--- src/rtl/clk_switch_ctrl_if.sv ---
// Signal bundle between the CPU clock-switch controller and its surroundings:
// raw switch/jumper/strobe inputs and the DCS select / turbo outputs.
interface clk_switch_ctrl_if;
  logic       SW1;
  logic       JP2;
  logic       JP3;
  logic       JP4;
  logic       AS_CPU_n;
  logic [3:0] CLKSEL0;
  logic [3:0] CLKSEL1;
  logic       BANK_SEL;
  logic       TURBO_EN;
  logic       BUSY;

  modport master (
    output SW1, JP2, JP3, JP4, AS_CPU_n,
    input  CLKSEL0, CLKSEL1, BANK_SEL, TURBO_EN, BUSY
  );

  modport slave (
    input  SW1, JP2, JP3, JP4, AS_CPU_n,
    output CLKSEL0, CLKSEL1, BANK_SEL, TURBO_EN, BUSY
  );
endinterface

--- src/rtl/clk_switch_ctrl.sv ---
// CPU clock-switch controller: synchronises and debounces SW1/JP2-4, then applies
// a new DCS selection only while the bus is idle and the CPU is parked on C7M.
module clk_switch_ctrl #(
  parameter int DB_W            = 16,
  parameter int DEBOUNCE_CYCLES = 7090,
  parameter int IDLE_CYCLES     = 2,
  parameter int SETTLE_CYCLES   = 8
) (
  input  logic              C7M,
  input  logic              RESET,
  clk_switch_ctrl_if.slave  bus
);

  localparam int IC_W = $clog2(IDLE_CYCLES + 1);
  localparam int SC_W = $clog2(SETTLE_CYCLES + 1);
  localparam logic [DB_W-1:0] DB_LAST = DB_W'(DEBOUNCE_CYCLES - 1);
  localparam logic [DB_W-1:0] DB_PRE  = DB_W'(DEBOUNCE_CYCLES - 2);

  typedef enum logic [2:0] {
    S_IDLE, S_WAIT_BUS, S_PARK, S_SELECT, S_SETTLE
  } state_e;

  typedef struct packed {
    logic       turbo;
    logic [2:0] code;
  } sel_t;

  // Synchronisers: bits are {SW1, JP2, JP3, JP4, AS_CPU_n}.
  logic [4:0] sync1_q, sync2_q;

  // NOTE: sequential state always uses non-blocking assignments so every flop
  // samples the pre-edge value of its neighbours, whatever the statement order.
  always_ff @(posedge C7M or posedge RESET) begin
    if (RESET) begin
      sync1_q <= 5'b1_000_1;
      sync2_q <= 5'b1_000_1;
    end else begin
      sync1_q <= {bus.SW1, bus.JP2, bus.JP3, bus.JP4, bus.AS_CPU_n};
      sync2_q <= sync1_q;
    end
  end

  logic [3:0] vec_s;
  logic       bus_idle_s;
  assign vec_s      = sync2_q[4:1];
  assign bus_idle_s = sync2_q[0];

  logic [3:0]      last_q, acc_q;
  logic [DB_W-1:0] db_cnt_q;

  always_ff @(posedge C7M or posedge RESET) begin
    if (RESET) begin
      last_q   <= 4'b1_000;
      acc_q    <= 4'b1_000;
      db_cnt_q <= '0;
    end else begin
      last_q <= vec_s;
      if (vec_s != last_q) begin
        db_cnt_q <= '0;
      end else if (db_cnt_q != DB_LAST) begin
        db_cnt_q <= db_cnt_q + 1'b1;
      end
      // Accept on the edge where the run length reaches DEBOUNCE_CYCLES-1.
      if (vec_s == last_q && db_cnt_q == DB_PRE) begin
        acc_q <= vec_s;
      end
    end
  end

  sel_t target;
  assign target = '{turbo: ~acc_q[3], code: acc_q[2:0]};

  state_e          state_q, state_d;
  sel_t            applied_q, applied_d;
  logic [IC_W-1:0] idle_cnt_q, idle_cnt_d;
  logic [SC_W-1:0] settle_cnt_q, settle_cnt_d;
  logic [3:0]      clksel0_q, clksel0_d, clksel1_q, clksel1_d;
  logic            bank_q, bank_d, turbo_q, turbo_d, busy_q, busy_d;

  always_ff @(posedge C7M or posedge RESET) begin
    if (RESET) state_q <= S_IDLE;
    else       state_q <= state_d;
  end

  // NOTE: every always_comb output gets a default first, so no path leaves it
  // unassigned and no latch is inferred.
  always_comb begin
    state_d = state_q;
    case (state_q)
      S_IDLE:     if (target != applied_q) state_d = S_WAIT_BUS;
      S_WAIT_BUS: begin
        if (target == applied_q) begin
          state_d = S_IDLE;
        end else if (bus_idle_s && idle_cnt_q == IC_W'(IDLE_CYCLES - 1)) begin
          state_d = S_PARK;
        end
      end
      S_PARK:     state_d = S_SELECT;
      S_SELECT:   state_d = S_SETTLE;
      S_SETTLE:   if (settle_cnt_q == SC_W'(SETTLE_CYCLES - 1)) state_d = S_IDLE;
      default:    state_d = S_IDLE;
    endcase
  end

  always_comb begin
    applied_d    = applied_q;
    idle_cnt_d   = idle_cnt_q;
    settle_cnt_d = settle_cnt_q;
    clksel0_d    = clksel0_q;
    clksel1_d    = clksel1_q;
    bank_d       = bank_q;
    turbo_d      = turbo_q;
    busy_d       = busy_q;
    case (state_q)
      S_IDLE: begin
        idle_cnt_d = '0;
        if (target != applied_q) busy_d = 1'b1;
      end
      S_WAIT_BUS: begin
        idle_cnt_d = bus_idle_s ? idle_cnt_q + 1'b1 : '0;
        if (target == applied_q) busy_d = 1'b0;
      end
      S_PARK: turbo_d = 1'b0;
      S_SELECT: begin
        // Only the addressed bank's select moves; the other DCS keeps its clock.
        applied_d    = target;
        settle_cnt_d = '0;
        bank_d       = target.code[2];
        if (target.code[2]) clksel1_d = 4'b0001 << target.code[1:0];
        else                clksel0_d = 4'b0001 << target.code[1:0];
      end
      S_SETTLE: begin
        settle_cnt_d = settle_cnt_q + 1'b1;
        if (settle_cnt_q == SC_W'(SETTLE_CYCLES - 1)) begin
          turbo_d = applied_q.turbo;
          busy_d  = 1'b0;
        end
      end
      default: ;
    endcase
  end

  always_ff @(posedge C7M or posedge RESET) begin
    if (RESET) begin
      applied_q    <= '{turbo: 1'b0, code: 3'b000};
      idle_cnt_q   <= '0;
      settle_cnt_q <= '0;
      clksel0_q    <= 4'b0001;
      clksel1_q    <= 4'b0001;
      bank_q       <= 1'b0;
      turbo_q      <= 1'b0;
      busy_q       <= 1'b0;
    end else begin
      applied_q    <= applied_d;
      idle_cnt_q   <= idle_cnt_d;
      settle_cnt_q <= settle_cnt_d;
      clksel0_q    <= clksel0_d;
      clksel1_q    <= clksel1_d;
      bank_q       <= bank_d;
      turbo_q      <= turbo_d;
      busy_q       <= busy_d;
    end
  end

  assign bus.CLKSEL0  = clksel0_q;
  assign bus.CLKSEL1  = clksel1_q;
  assign bus.BANK_SEL = bank_q;
  assign bus.TURBO_EN = turbo_q;
  assign bus.BUSY     = busy_q;

endmodule

--- src/flat_wrapper.sv ---
// flat-port wrapper written by rule: the top's interface ports become plain ports
module clk_switch_ctrl_flat 
#(
  parameter int DB_W            = 16,
  parameter int DEBOUNCE_CYCLES = 7090,
  parameter int IDLE_CYCLES     = 2,
  parameter int SETTLE_CYCLES   = 8
)
  (C7M, RESET, bus_SW1, bus_JP2, bus_JP3, bus_JP4, bus_AS_CPU_n, bus_CLKSEL0, bus_CLKSEL1, bus_BANK_SEL, bus_TURBO_EN, bus_BUSY);
  clk_switch_ctrl_if bus_i ();
  input  logic C7M;
  input  logic RESET;
  input wire logic [$bits(bus_i.SW1)-1:0] bus_SW1;
  input wire logic [$bits(bus_i.JP2)-1:0] bus_JP2;
  input wire logic [$bits(bus_i.JP3)-1:0] bus_JP3;
  input wire logic [$bits(bus_i.JP4)-1:0] bus_JP4;
  input wire logic [$bits(bus_i.AS_CPU_n)-1:0] bus_AS_CPU_n;
  output wire logic [$bits(bus_i.CLKSEL0)-1:0] bus_CLKSEL0;
  output wire logic [$bits(bus_i.CLKSEL1)-1:0] bus_CLKSEL1;
  output wire logic [$bits(bus_i.BANK_SEL)-1:0] bus_BANK_SEL;
  output wire logic [$bits(bus_i.TURBO_EN)-1:0] bus_TURBO_EN;
  output wire logic [$bits(bus_i.BUSY)-1:0] bus_BUSY;
  assign bus_i.SW1 = bus_SW1;
  assign bus_i.JP2 = bus_JP2;
  assign bus_i.JP3 = bus_JP3;
  assign bus_i.JP4 = bus_JP4;
  assign bus_i.AS_CPU_n = bus_AS_CPU_n;
  assign bus_CLKSEL0 = bus_i.CLKSEL0;
  assign bus_CLKSEL1 = bus_i.CLKSEL1;
  assign bus_BANK_SEL = bus_i.BANK_SEL;
  assign bus_TURBO_EN = bus_i.TURBO_EN;
  assign bus_BUSY = bus_i.BUSY;
  clk_switch_ctrl #(.DB_W(DB_W), .DEBOUNCE_CYCLES(DEBOUNCE_CYCLES), .IDLE_CYCLES(IDLE_CYCLES), .SETTLE_CYCLES(SETTLE_CYCLES)) u_core (.C7M(C7M), .RESET(RESET), .bus(bus_i));
endmodule
--- config.mk ---
export PLATFORM = ihp-sg13g2
export DESIGN_NAME = clk_switch_ctrl_flat
export DESIGN_NICKNAME = d
export VERILOG_FILES = /design/src/rtl/clk_switch_ctrl_if.sv /design/src/rtl/clk_switch_ctrl.sv /design/src/flat_wrapper.sv
export SDC_FILE = /design/constraint.sdc
export NUM_CORES = 1
export LEC_CHECK = 0
export ABC_CLOCK_PERIOD_IN_PS = 1900
export BUFFER_PORTS_ARGS = -buffer_cell sg13g2_buf_2
export CORE_MARGIN = 24
export CORE_UTILIZATION = 54
export CTS_CLUSTER_DIAMETER = 120
export DETAILED_ROUTE_END_ITERATION = 16
export HOLD_SLACK_MARGIN = 0.12
export PLACE_DENSITY_LB_ADDON = 0.1
export SETUP_SLACK_MARGIN = 0.2
export SLEW_MARGIN = 40
export SYNTH_ARGS = -nofsm -noshare
export SYNTH_HDL_FRONTEND = slang
export SYNTH_SLANG_ARGS = --single-unit
--- constraint.sdc ---
create_clock -name C7M -period 1.9 [get_ports C7M]
set_clock_uncertainty 0.05 [all_clocks]
set_input_delay 0.19 -clock C7M [delete_from_list [all_inputs] [get_ports C7M]]
set_output_delay 0.19 -clock C7M [all_outputs]
set_load 0.005 [all_outputs]
# Word level (Yosys, flattened, before mapping)

Index checks and enable logic that the tools add are counted.

Bits in registers: 58

Bitwise logic cells: 2
Add/sub/neg operators: 3
Shift-type cells: 1
Equality and inequality tests: 16
Reductions and logical operators: 13
Mux-type cells: 16

Operators with widths:

| cell                  | number |
|---|---|
| $mux 16               | 2 |
| $add 16x1->16 const B | 1 |
| $eq 16x13->1 const B  | 1 |
| $ne 16x13->1 const B  | 1 |
| $pmux 3 s5            | 1 |
| $mux 3                | 4 |
| $eq 4x4->1            | 2 |
| $ne 4x4->1            | 2 |
| $pmux 4 s2            | 1 |
| $reduce_bool 2->1     | 4 |
| $eq 3x2->1 const B    | 2 |
| $ne 2x1->1 const B    | 3 |
| $reduce_and 2->1      | 3 |
| $add 4x1->4 const B   | 1 |
| $eq 4x3->1 const B    | 1 |
| $mux 1                | 4 |
| $pmux 2 s2            | 1 |
| $reduce_and 4->1      | 1 |
| $shl 1x2->4 const A   | 1 |
| $eq 3x1->1 const B    | 1 |
| $eq 3x3->1 const B    | 1 |
| $logic_not 3->1       | 1 |
| $ne 3x1->1 const B    | 1 |
| $pmux 1 s3            | 1 |
| 8 further kinds       | 10 |

# Depth between registers and ports, before layout

Gate-level depths: netlist of run 1.

Depth in word-level cells: 5
Depth in mapped cells: 5
Depth with buffers taken out: 4

# Worst setup path after synthesis of run 1

OpenSTA, ideal clock, no wires.

Path kind: reg-to-reg
From: reg u_core.db_cnt_q[12]
To: reg u_core.acc_q[0]
Library setup time: 122 ps
Data required time: 1,728 ps
Path buffers: 0
Arrival time: 910 ps
Slack: 818 ps
Period minus slack after synthesis: 1,082 ps
Cell stages (with the launch flop): 5
Path through: dfrbpq_1 > and4_1 > nand4_1 > nor3_2 > mux2_1

Word-level cells in the longest chain between the ends: 2

RTL lines:

| what                     | RTL line              | RTL |
|---|---|---|
| start: declaration       | clk_switch_ctrl.sv:49 | `logic [DB_W-1:0] db_cnt_q;` |
| start signal: assignment | clk_switch_ctrl.sv:61 | `db_cnt_q <= db_cnt_q + 1'b1;` |
| $eq 16x13->1             | clk_switch_ctrl.sv:64 | `if (vec_s == last_q && db_cnt_q == DB_PRE) begin` |
| $logic_and 1x1->1        | clk_switch_ctrl.sv:64 |  |
| end signal: assignment   | clk_switch_ctrl.sv:65 | `acc_q <= vec_s;` |
| end: declaration         | clk_switch_ctrl.sv:48 | `logic [3:0] last_q, acc_q;` |

No other way between the ends.
A chain may end at the register's enable or synchronous reset.

# Worst setup path after layout of run 1

From: reg u_core.state_q[0]
To: reg u_core.clksel0_q[2] (netlist: u_core.bus.CLKSEL0[2])

Word-level cells in the longest chain between the ends: 2

RTL lines:

| what                              | RTL line               | RTL |
|---|---|---|
| start: declaration                | clk_switch_ctrl.sv:73  | `state_e state_q, state_d;` |
| start signal: assignment          | clk_switch_ctrl.sv:82  | `else state_q <= state_d;` |
| $eq 3x2->1                        | clk_switch_ctrl.sv:114 | `case (state_q)` |
| $reduce_and 2->1 (no source line) | n/a                    |  |
| end signal: assignment            | clk_switch_ctrl.sv:157 | `clksel0_q <= clksel0_d;` |
| end: declaration                  | clk_switch_ctrl.sv:77  | `logic [3:0] clksel0_q, clksel0_d, clksel1_q, clksel1_d;` |

No other way between the ends.

==> impl_metrics.toml, run 1 <==
[outcome]
outcome = "finished with violations"
violations = "fanout limit"

[worst_setup_path]
crit_chain = "nand2_1 -> nand2b_1 -> nor2_1 -> mux2_1"
worstPathArrival_ns = 1.49
crit_slowest_cell = "nand2b_1"
worstPathRequired_ns = 2.06
crit_path_max_fanout = 8
reg2reg_depth = 4
crit_type = "flip-flop to flip-flop"
start_kind = "flip-flop"
endpoint_kind = "flip-flop"
max_stage_delay_ns = 0.27

[cells_and_area]
n_fill_cell = 356
num_antenna_cells = 0
final_nets = 268
mostFrequentLayoutCells = "dfrbpq_1, inv_1, nor2_1"
mostFrequentLayoutCell = "dfrbpq_1"
area_growth_pct = 15.7
multi_input_area_um2 = 1580
regArea_um2 = 2790
fin_util_pct = 65.8
final_layout_size_suffix_gt1_share_pct = 14.3

[detailed_routing]
via_per_inst = 6.14
dr_total_vias = 1634
firstDrtPassIters = 4
drtIter0Drc = 112
ant_nets = 0
drt-total-wl_mm = 6.01
post_drt_wl_per_cell_um = 22.6
route.detailed.drc = 0

[clock_tree]
htreeDepth = 4
cts_resized = 0
cts-root-buf = "buf_4"
cts_sinks = 57
tritoncts = "built"
clkLatencyLatePin_ns = 0.33
path_clk_slew_ns = 0.03
cts_setup_buffers = 0
cts_hold_buf = 5
numCtsBuffers = 17
ctsLongestPathBuffers = 2

[floorplanning]
chipWidth_um = 139
num_io_pins = 18
die_h_um = 139
die_area_um2 = 19400
start_util_pct = 56.9
core_area_um2 = 7890
row_count = 23
taps = 0

[global_routing]
gr-total-overflow = 0
grt_use_metal4_pct = 0
antenna_found_initial = 0
grt_pass1_wl_mm = 10.1
grt_max_degree = 17
grt.total_usage_pct = 4.68
gr-usage-metal3_pct = 6.95
gr-max-usage-layer = "Metal2"
gr-usage-metal2_pct = 12.4
grt_pass1_vias = 1725

[place]
post-dp-hpwl_mm = 4.31
port_buffers = 17
gp_congestion = 0.487

[timing]
slew_headroom_pct = 88.6
worst_slew_pin_slew_ns = 0.285
min_period_ns = 1.33
fin_tns_setup_ns = 0
max_freq_ghz = 0.750
fin_crit_sh_pct = 70.2
hold_viol = 0
slew_viol_final = 0
setup_violations = 0
rsz0062_at_grt = "false"
drv_fanout = 1

[synth]
ys_seq_elements = 57
synth_area_um2 = 4490
syn_nets = 221
yosysWarnings = 1
ys.flop_type = "dfrbpq_1"
ys_seq_area_share_pct = 62.3
synth.distinct_cells = 29
syn_inst = 214
synth_area_per_cell_um2 = 21.0

[power]
p_leak_nw = 204
cellPowerDensity_nw_per_um2 = 512
vdd_drop_max_uv = 4360

[min_path]
hp-class = "primary input to asynchronous set/reset pin"

[run]
cap_violations = 0
==> cell families after synthesis <==
family,share of synthesized area (%)
simple gates,16.4
flops,62.3
compound gates,5.18
xor+xnor,7.12
buf+inv,2.55
mux,6.47
==> critical path, delay by kind of cell, from the launching register on <==
family           cells  cell delay, ns
AND/OR/NAND/NOR      3            0.71
multiplexers         1            0.21
flip-flops           1            0.25
==> synthesized netlist by cell type, drive strengths merged, types with 3 or more instances <==
| master | count | area [um^2] |
|---|---|---|
| buf | 5 | 43.5 |
| a21o | 3 | 38.1 |
| nand3 | 6 | 54.4 |
| nand4 | 10 | 109 |
| dfrbpq | 57 | 2790 |
| o21ai | 7 | 63.5 |
| inv | 13 | 70.8 |
| and2 | 4 | 36.3 |
| a21oi | 10 | 90.7 |
| xnor2 | 14 | 203 |
| nor3 | 7 | 70.8 |
| nor4 | 6 | 87.1 |
| xor2 | 8 | 116 |
| nor2 | 20 | 149 |
| mux2 | 16 | 290 |
| nand2 | 13 | 94.3 |
==> registers in the layout (all words and copies together), names as in the netlist <==
register,count
u_core.db_cnt_q,16
u_core.state_q,3
u_core.idle_cnt_q,2
u_core.bus.CLKSEL1,4
u_core.sync1_q,5
u_core.last_q,4
u_core.acc_q,4
u_core.bus.BANK_SEL,1
u_core.bus.BUSY,1
u_core.settle_cnt_q,4
u_core.sync2_q,5
u_core.bus.TURBO_EN,1
u_core.bus.CLKSEL0,4
u_core.applied_q,3
==> through the flow <==
step | power [mW] | instance area [um^2] | worst slack (ns) | hold WS (ns) | std cells
2_1_floorplan | 1.67 | 4490 | 0.453 | 0.134 | 214
3_3_place_gp | 1.68 | 4680 | 0.637 | 0.135 | 237
3_5_place_dp | 1.68 | 4680 | 0.572 | 0.136 | 237
4_1_cts | 2.68 | 5190 | 0.558 | 0.140 | 266
5_1_grt | 2.74 | 5190 | 0.418 | 0.147 | 266
6_report | 2.65 | 5190 | 0.566 | 0.132 | 266
==> layout make-up <==
| class | count | share of cell area, % |
|---|---|---|
| Clock buffer | 17 | 7.56 |
| Clock inverter | 7 | 0.735 |
| Timing Repair Buffer | 33 | 6.09 |
| Multi-Input combinational cell | 139 | 30.4 |
| Inverter | 13 | 1.36 |
| Sequential cell | 57 | 53.8 |
==> report_power, final <==
| part | switching [mW] | internal (mW) |
|---|---|---|
| Combinational | 0.0216 | 0.0157 |
| Clock | 0.341 | 0.643 |
| Sequential | 0.00539 | 1.63 |
==> path summary, 6_finish.rpt <==
check	startpoint	to	slack, ns
max	u_core.state_q[0]	u_core.bus.CLKSEL0[2]	0.57
min	RESET	u_core.db_cnt_q[9]	0.13
max reg2reg	u_core.state_q[0]	u_core.bus.CLKSEL0[2]	0.57
min reg2reg	u_core.sync1_q[3]	u_core.sync2_q[3]	0.14
max in group asynchronous	RESET	u_core.bus.CLKSEL1[2]	1.14
min in group C7M	u_core.sync1_q[3]	u_core.sync2_q[3]	0.14
==> routing by layer <==
metal	vias to the layer above	share of wire [%]	wire length, um
Metal5	-	0	0
Metal4	0	1.2	74
Metal3	17	41	2470
Metal2	734	58	3470
Metal1	883	-	-
No activity file was read; power rests on OpenSTA's default activity.
==> run 2, diff against run 1 <==
--- a/config.mk
+++ b/config.mk
@@ -5,10 +5,10 @@
 export SDC_FILE = /design/constraint.sdc
 export NUM_CORES = 1
 export LEC_CHECK = 0
-export ABC_CLOCK_PERIOD_IN_PS = 1900
+export ABC_CLOCK_PERIOD_IN_PS = 1100
 export BUFFER_PORTS_ARGS = -buffer_cell sg13g2_buf_2
 export CORE_MARGIN = 24
-export CORE_UTILIZATION = 54
+export CORE_UTILIZATION = 53
 export CTS_CLUSTER_DIAMETER = 120
 export DETAILED_ROUTE_END_ITERATION = 16
 export HOLD_SLACK_MARGIN = 0.12
==> constraint.sdc (replaced) <==
create_clock -name C7M -period 1.1 [get_ports C7M]
set_clock_uncertainty 0.05 [all_clocks]
set_input_delay 0.11 -clock C7M [delete_from_list [all_inputs] [get_ports C7M]]
set_output_delay 0.11 -clock C7M [all_outputs]
set_load 0.005 [all_outputs]
==> impl_metrics.toml, run 2 (synthesis results as in run 1) <==
[min_path]
hp-class = "flip-flop to flip-flop"
min_path_cells = 0
min_to = "u_core.sync2_q[4]"
holdCritStartpoint = "u_core.sync1_q[4]"

[floorplanning]
start_util_pct = 56.3
die_h_um = 140
chipWidth_um = 140
core_area_um2 = 7970
taps = 0
die_area_um2 = 19600
row_count = 23
num_io_pins = 18

[cells_and_area]
mostFrequentLayoutCell = "buf_1"
mostFrequentLayoutCells = "buf_1, buf_2, dfrbpq_1"
largest_register_ffs = 16
top_regs = "u_core.db_cnt_q x16, u_core.sync1_q x5, u_core.sync2_q x5"
num_antenna_cells = 0
n_fill_cell = 291
final_cells = 344
final_nets = 338
area_growth_pct = 40.4
postLayoutCellArea_um2 = 6300
regMostFlops = "u_core.db_cnt_q"
final_layout_size_suffix_gt1_share_pct = 38.1

[global_routing]
gr-usage-metal3_pct = 7.51
grt.total_usage_pct = 5.83
gr-usage-metal2_pct = 16.9
grt_pass1_wl_mm = 12.8
gr-total-overflow = 0
grt_max_degree = 17
grt_use_metal4_pct = 0
gr-max-usage-layer = "Metal2"
grt_pass1_vias = 1998
antenna_found_initial = 0

[timing]
fin_tns_setup_ns = -0.266
rsz0062_at_grt = "true"
worst_slew_pin_slew_ns = 0.215
slew_headroom_pct = 91.4
max_freq_ghz = 0.853
fin_crit_sh_pct = 107
setup_violations = 4
slew_viol_final = 0
layout_setup_ws_ns = -0.0728
drv_fanout = 1
min_period_ns = 1.17
hold_viol = 0

[power]
cellPowerDensity_nw_per_um2 = 753
p_leak_nw = 162
vdd_drop_max_uv = 9500

[worst_setup_path]
worstPathArrival_ns = 1.33
start_kind = "flip-flop"
worstPathRequired_ns = 1.25
regToRegSetupSlack_ns = -0.07
endpoint_kind = "flip-flop"
crit_chain = "nor4_2 -> nand4_1 -> nor3_2 -> mux2_1"
crit_path_max_fanout = 4
reg2reg_depth = 4
crit_slowest_cell = "nand4_1"
max_stage_delay_ns = 0.22
r2r_end = "u_core.acc_q[1]"
reg2reg_from = "u_core.db_cnt_q[2]"
crit_type = "flip-flop to flip-flop"

[clock_tree]
cts_sinks = 57
numCtsBuffers = 17
path_clk_slew_ns = 0.03
ctsLongestPathBuffers = 2
tritoncts = "built"
htreeDepth = 4
clkLatencyLatePin_ns = 0.33
cts-root-buf = "buf_4"

[outcome]
violations = "fanout limit, setup timing"
outcome = "finished with violations"

[detailed_routing]
ant_nets = 0
dr_total_vias = 2038
drtIter0Drc = 163
drt-total-wl_mm = 8.25
via_per_inst = 5.92
firstDrtPassIters = 4
post_drt_wl_per_cell_um = 24.0
route.detailed.drc = 0

[place]
place_area_um2 = 4960
dp.cells = 265
post-dp-hpwl_mm = 5.10
port_buffers = 17
gp_congestion = 0.493

[run]
cap_violations = 0
run 2: cell count changes in the layout (fill, tap and decap cells not counted), moves of 4 or more:
cell / change
dfrbpq_2: +26
nor2_2: +17
buf_8: +13
nor2_1: -17
nor4_2: +4
dfrbpq_1: -26
nor4_1: -4
buf_2: +17
buf_1: +44
run 2: power by group:
group | internal (mW) | switching [mW]
clock | 1.19 | 0.617
sequential | 2.82 | 0.00947
combinational | 0.0535 | 0.0498
total | 4.07 | 0.676
run 2: how the worst max path moves through the flow:
stage | startpoint | to | slack (ns) | depth (start not counted)
6_report | u_core.db_cnt_q[2] | u_core.acc_q[1] | -0.07 | 4
3_3_place_gp | u_core.db_cnt_q[4] | u_core.db_cnt_q[15] | 0.01 | 6
2_1_floorplan | u_core.db_cnt_q[2] | u_core.acc_q[0] | 0.04 | 4
3_5_place_dp | u_core.db_cnt_q[15] | u_core.acc_q[1] | -0.01 | 4
5_1_grt | u_core.db_cnt_q[3] | u_core.acc_q[0] | -0.14 | 4
4_1_cts | u_core.db_cnt_q[11] | u_core.acc_q[1] | 0.005 | 4
run 2: routing by layer:
layer	routed length, um	up-vias
Metal5	0	-
Metal4	281	0
Metal3	2890	63
Metal2	5080	940
Metal1	-	1035
run 2: area by class of cell:
class | count | area [um^2] | share of cell area, %
sequential | 57 | 2840 | 45.1
timing repair buffer | 103 | 1160 | 18.4
clock inverter | 7 | 38.1 | 0.605
clock buffer | 25 | 450 | 7.14
inverter | 13 | 74.4 | 1.18
multi-input combinational | 139 | 1740 | 27.6
run 2: per-stage QoR:
| stage | worst slack, ns | util [%] | power, mW | hold slack (ns) |
|---|---|---|---|---|
| global route | -0.140 | 79.0 | 4.88 | 0.148 |
| global placement | 0.0131 | 62.2 | 2.91 | 0.134 |
| floorplan | 0.0384 | - | 2.88 | 0.0922 |
| finish | -0.0728 | 79.0 | 4.74 | 0.144 |
| detailed placement | -0.00992 | 62.2 | 2.91 | 0.134 |
| CTS | 0.00460 | 74.2 | 4.76 | 0.144 |
run 2: worst max-delay path, delay by kind of cell (launching register included):
kind / cells / cell delay [ns]
DFF: 1 / 0.20
muxes: 1 / 0.21
and+or+nand+nor: 3 / 0.60
run 2: repair_timing:
item / in CTS / in global routing
hold buffers: 6 / 0
gates resized for setup: 47 / 39
setup endpoints to repair: 38 / 42
setup buffers: 21 / 20
cloned: 0 / 0
endpoints found under the hold margin: 6 / 0
pin swaps: 24 / 34
==> run 3, diff against run 2 <==
--- a/config.mk
+++ b/config.mk
@@ -5,14 +5,16 @@
 export SDC_FILE = /design/constraint.sdc
 export NUM_CORES = 1
 export LEC_CHECK = 0
+export ABC_AREA = 1
 export ABC_CLOCK_PERIOD_IN_PS = 1100
 export BUFFER_PORTS_ARGS = -buffer_cell sg13g2_buf_2
-export CORE_MARGIN = 24
-export CORE_UTILIZATION = 53
+export CORE_MARGIN = 30
+export CORE_UTILIZATION = 52
 export CTS_CLUSTER_DIAMETER = 120
 export DETAILED_ROUTE_END_ITERATION = 16
 export HOLD_SLACK_MARGIN = 0.12
 export PLACE_DENSITY_LB_ADDON = 0.1
+export RECOVER_POWER = 25
 export SETUP_SLACK_MARGIN = 0.2
 export SLEW_MARGIN = 40
 export SYNTH_ARGS = -nofsm -noshare
==> impl_metrics.toml, run 3 <==
[outcome]
outcome = "finished with violations"
violations = "fanout limit"

[clock_tree]
ctsLongestPathBuffers = 2
numCtsBuffers = 17
cts-root-buf = "buf_4"
cts_sinks = 57
htreeDepth = 4
tritoncts = "built"
path_clk_slew_ns = 0.03
clkLatencyLatePin_ns = 0.33

[synth]
synth_area_um2 = 4420
synth_area_per_cell_um2 = 17.7
syn_inst = 249
synth_common_cells = "dfrbpq_1, nand2_1, nor2_1"
ys_seq_area_share_pct = 63.2
synth.distinct_cells = 20
yosysWarnings = 1
syn_nets = 256
synth_top_cell_area_share_pct = 63.2
ys.flop_type = "dfrbpq_1"
yosysTopAreaCell = "dfrbpq_1"
ys_top_cells_by_area = "dfrbpq_1, nand2_1, nor2_1"
synth_most_common_cell = "dfrbpq_1"
ys_seq_elements = 57

[timing]
slew_headroom_pct = 90.8
worst_slew_pin_slew_ns = 0.230
rsz0062_at_grt = "true"
hold_viol = 0
drv_fanout = 1
setup_violations = 0
max_freq_ghz = 0.947
slew_viol_final = 0
fin_crit_sh_pct = 96.0
whs_ns = 0.143
min_period_ns = 1.06

[worst_setup_path]
endpoint_kind = "flip-flop"
start_kind = "flip-flop"
critical_path.top_delay_family = "simple AND/OR/NAND/NOR gates"
worstPathRequired_ns = 1.25
crit_type = "flip-flop to flip-flop"
regToRegSetupSlack_ns = 0.04
reg2reg_from = "u_core.db_cnt_q[2]"
crit_path_max_fanout = 3
reg2reg_depth = 8
r2r_end = "u_core.db_cnt_q[10]"
max_stage_delay_ns = 0.20
crit_slowest_cell = "dfrbpq_2"
critPathBufInv = 3
worstPathArrival_ns = 1.21
crit_chain = "inv_4 -> nor3_2 -> nand3_1 -> buf_2 -> buf_1 -> nor2b_2 -> nand2_2 -> a21oi_2"

[cells_and_area]
n_fill_cell = 379
largest_register_ffs = 16
top_regs = "u_core.db_cnt_q x16, u_core.sync1_q x5, u_core.sync2_q x5"
area_growth_pct = 36.9
final_cells = 367
regMostFlops = "u_core.db_cnt_q"
mostFrequentLayoutCells = "buf_1, dfrbpq_1, inv_1"
final_nets = 361
final_layout_size_suffix_gt1_share_pct = 36.2
mostFrequentLayoutCell = "buf_1"
num_antenna_cells = 0

[detailed_routing]
route.detailed.drc = 0
ant_nets = 0
firstDrtPassIters = 4
wl_metal2_mm = 4.11
dr_wl_metal4_um = 147
via_per_inst = 5.31
drt-total-wl_mm = 7.19
dr_wl_metal3_mm = 2.93
dr_total_vias = 1950
post_drt_wl_per_cell_um = 19.6
drtIter0Drc = 123

[min_path]
min_to = "u_core.sync2_q[2]"
min_path_cells = 0
holdCritStartpoint = "u_core.sync1_q[2]"
hp-class = "flip-flop to flip-flop"

[place]
gp_congestion = 0.492
post-dp-hpwl_mm = 4.42
dp.cells = 283
port_buffers = 17

[power]
cellPowerDensity_nw_per_um2 = 784
power.total_mw = 4.74
vdd_drop_max_uv = 8610
p_leak_nw = 186

[global_routing]
antenna_found_initial = 0
grt_pass1_vias = 1894
grt.total_usage_pct = 4.21
gr-total-overflow = 0
grt_max_degree = 17
grt_pass1_wl_mm = 10.9

[floorplanning]
die_h_um = 152
taps = 0
die_area_um2 = 23200
core_area_um2 = 8320
start_util_pct = 53.1
chipWidth_um = 152
num_io_pins = 18
row_count = 24

[run]
cap_violations = 0
## run 3: cell types whose count changed after synthesis, moves of 6 or more
cell | before | now
nand2_1 | 13 | 38
inv_1 | 13 | 33
nor2_1 | 19 | 34
mux2_1 | 16 | 4
nand4_1 | 10 | 1
o21ai_1 | 7 | 15
xnor2_1 | 14 | 6
nor3_1 | 6 | 13
xor2_1 | 8 | 2
## run 3: worst max path at each step
stage | start | to | slack [ns] | cells past startpoint
final | u_core.db_cnt_q[2] | u_core.db_cnt_q[10] | 0.04 | 8
after global routing | u_core.db_cnt_q[0] | u_core.db_cnt_q[10] | -0.03 | 8
after CTS | u_core.db_cnt_q[0] | u_core.db_cnt_q[14] | 0.03 | 7
after detailed placement | u_core.db_cnt_q[2] | u_core.db_cnt_q[8] | 0.0002 | 8
after global placement | u_core.db_cnt_q[1] | u_core.db_cnt_q[8] | 0.05 | 8
after floorplan | u_core.db_cnt_q[1] | u_core.db_cnt_q[14] | 0.07 | 7
## run 3: worst reg2reg max path, delay by kind of cell (launching register included)
kind | cells | stage delay [ns]
flip-flops | 1 | 0.20
AO/OA/AOI/OAI | 1 | 0.07
buffers and inverters | 3 | 0.22
AND/OR/NAND/NOR | 4 | 0.38
## run 3: power breakdown
group	internal [mW]	total [mW]	switching, mW
sequential	2.82	2.82	0.00759
clock	1.19	1.82	0.625
combinational	0.0429	0.0945	0.0516
total	4.05	4.74	0.684
## run 3: cell type report
class / count / area (um^2) / area share (%)
Sequential cell: 57 / 2820 / 46.7
Multi-Input combinational cell: 159 / 1650 / 27.2
Timing Repair Buffer: 86 / 882 / 14.6
Clock buffer: 25 / 450 / 7.45
Inverter: 33 / 207 / 3.42
Clock inverter: 7 / 38.1 / 0.630
## run 3: metrics by stage
step	TNS, ns	instance area (um^2)	utilization [%]	setup slack, ns
6_report	0	6040	72.7	0.0440
2_1_floorplan	0	4450	-	0.0672
3_3_place_gp	0	4770	57.3	0.0452
5_1_grt	-0.171	6040	72.7	-0.0322
3_5_place_dp	0	4770	57.3	0.000202
4_1_cts	0	5790	69.6	0.0291
## run 3: logic make-up (layout without fill, tap and decap cells)
group                     after synthesis  count (layout)  synth area share [%]
DFF                                    57              57                  63.2
buffers and inverters                  33             151                  4.07
and+or+nand+nor                       115             115                  21.7
xor gates and xnor gates                8               8                  2.63
AOI/OAI and AO/OA                      32              32                  6.74
muxes                                   4               4                  1.64
## run 3: what timing repair did
item,CTS,global route
endpoints found under the setup margin,32,38
gates resized for setup,45,40
pin swaps,20,23
hold endpoints to repair,13,0
setup buffers,33,13
hold buffers,6,0
gates cloned,0,0
## run 3: routing by layer
layer	up-vias	part of all wire, %	GRT usage, %
Metal5	-	0	0
Metal4	0	2.0	0.0579
Metal3	30	41	6.55
Metal2	852	57	10.7
Metal1	1068	-	-
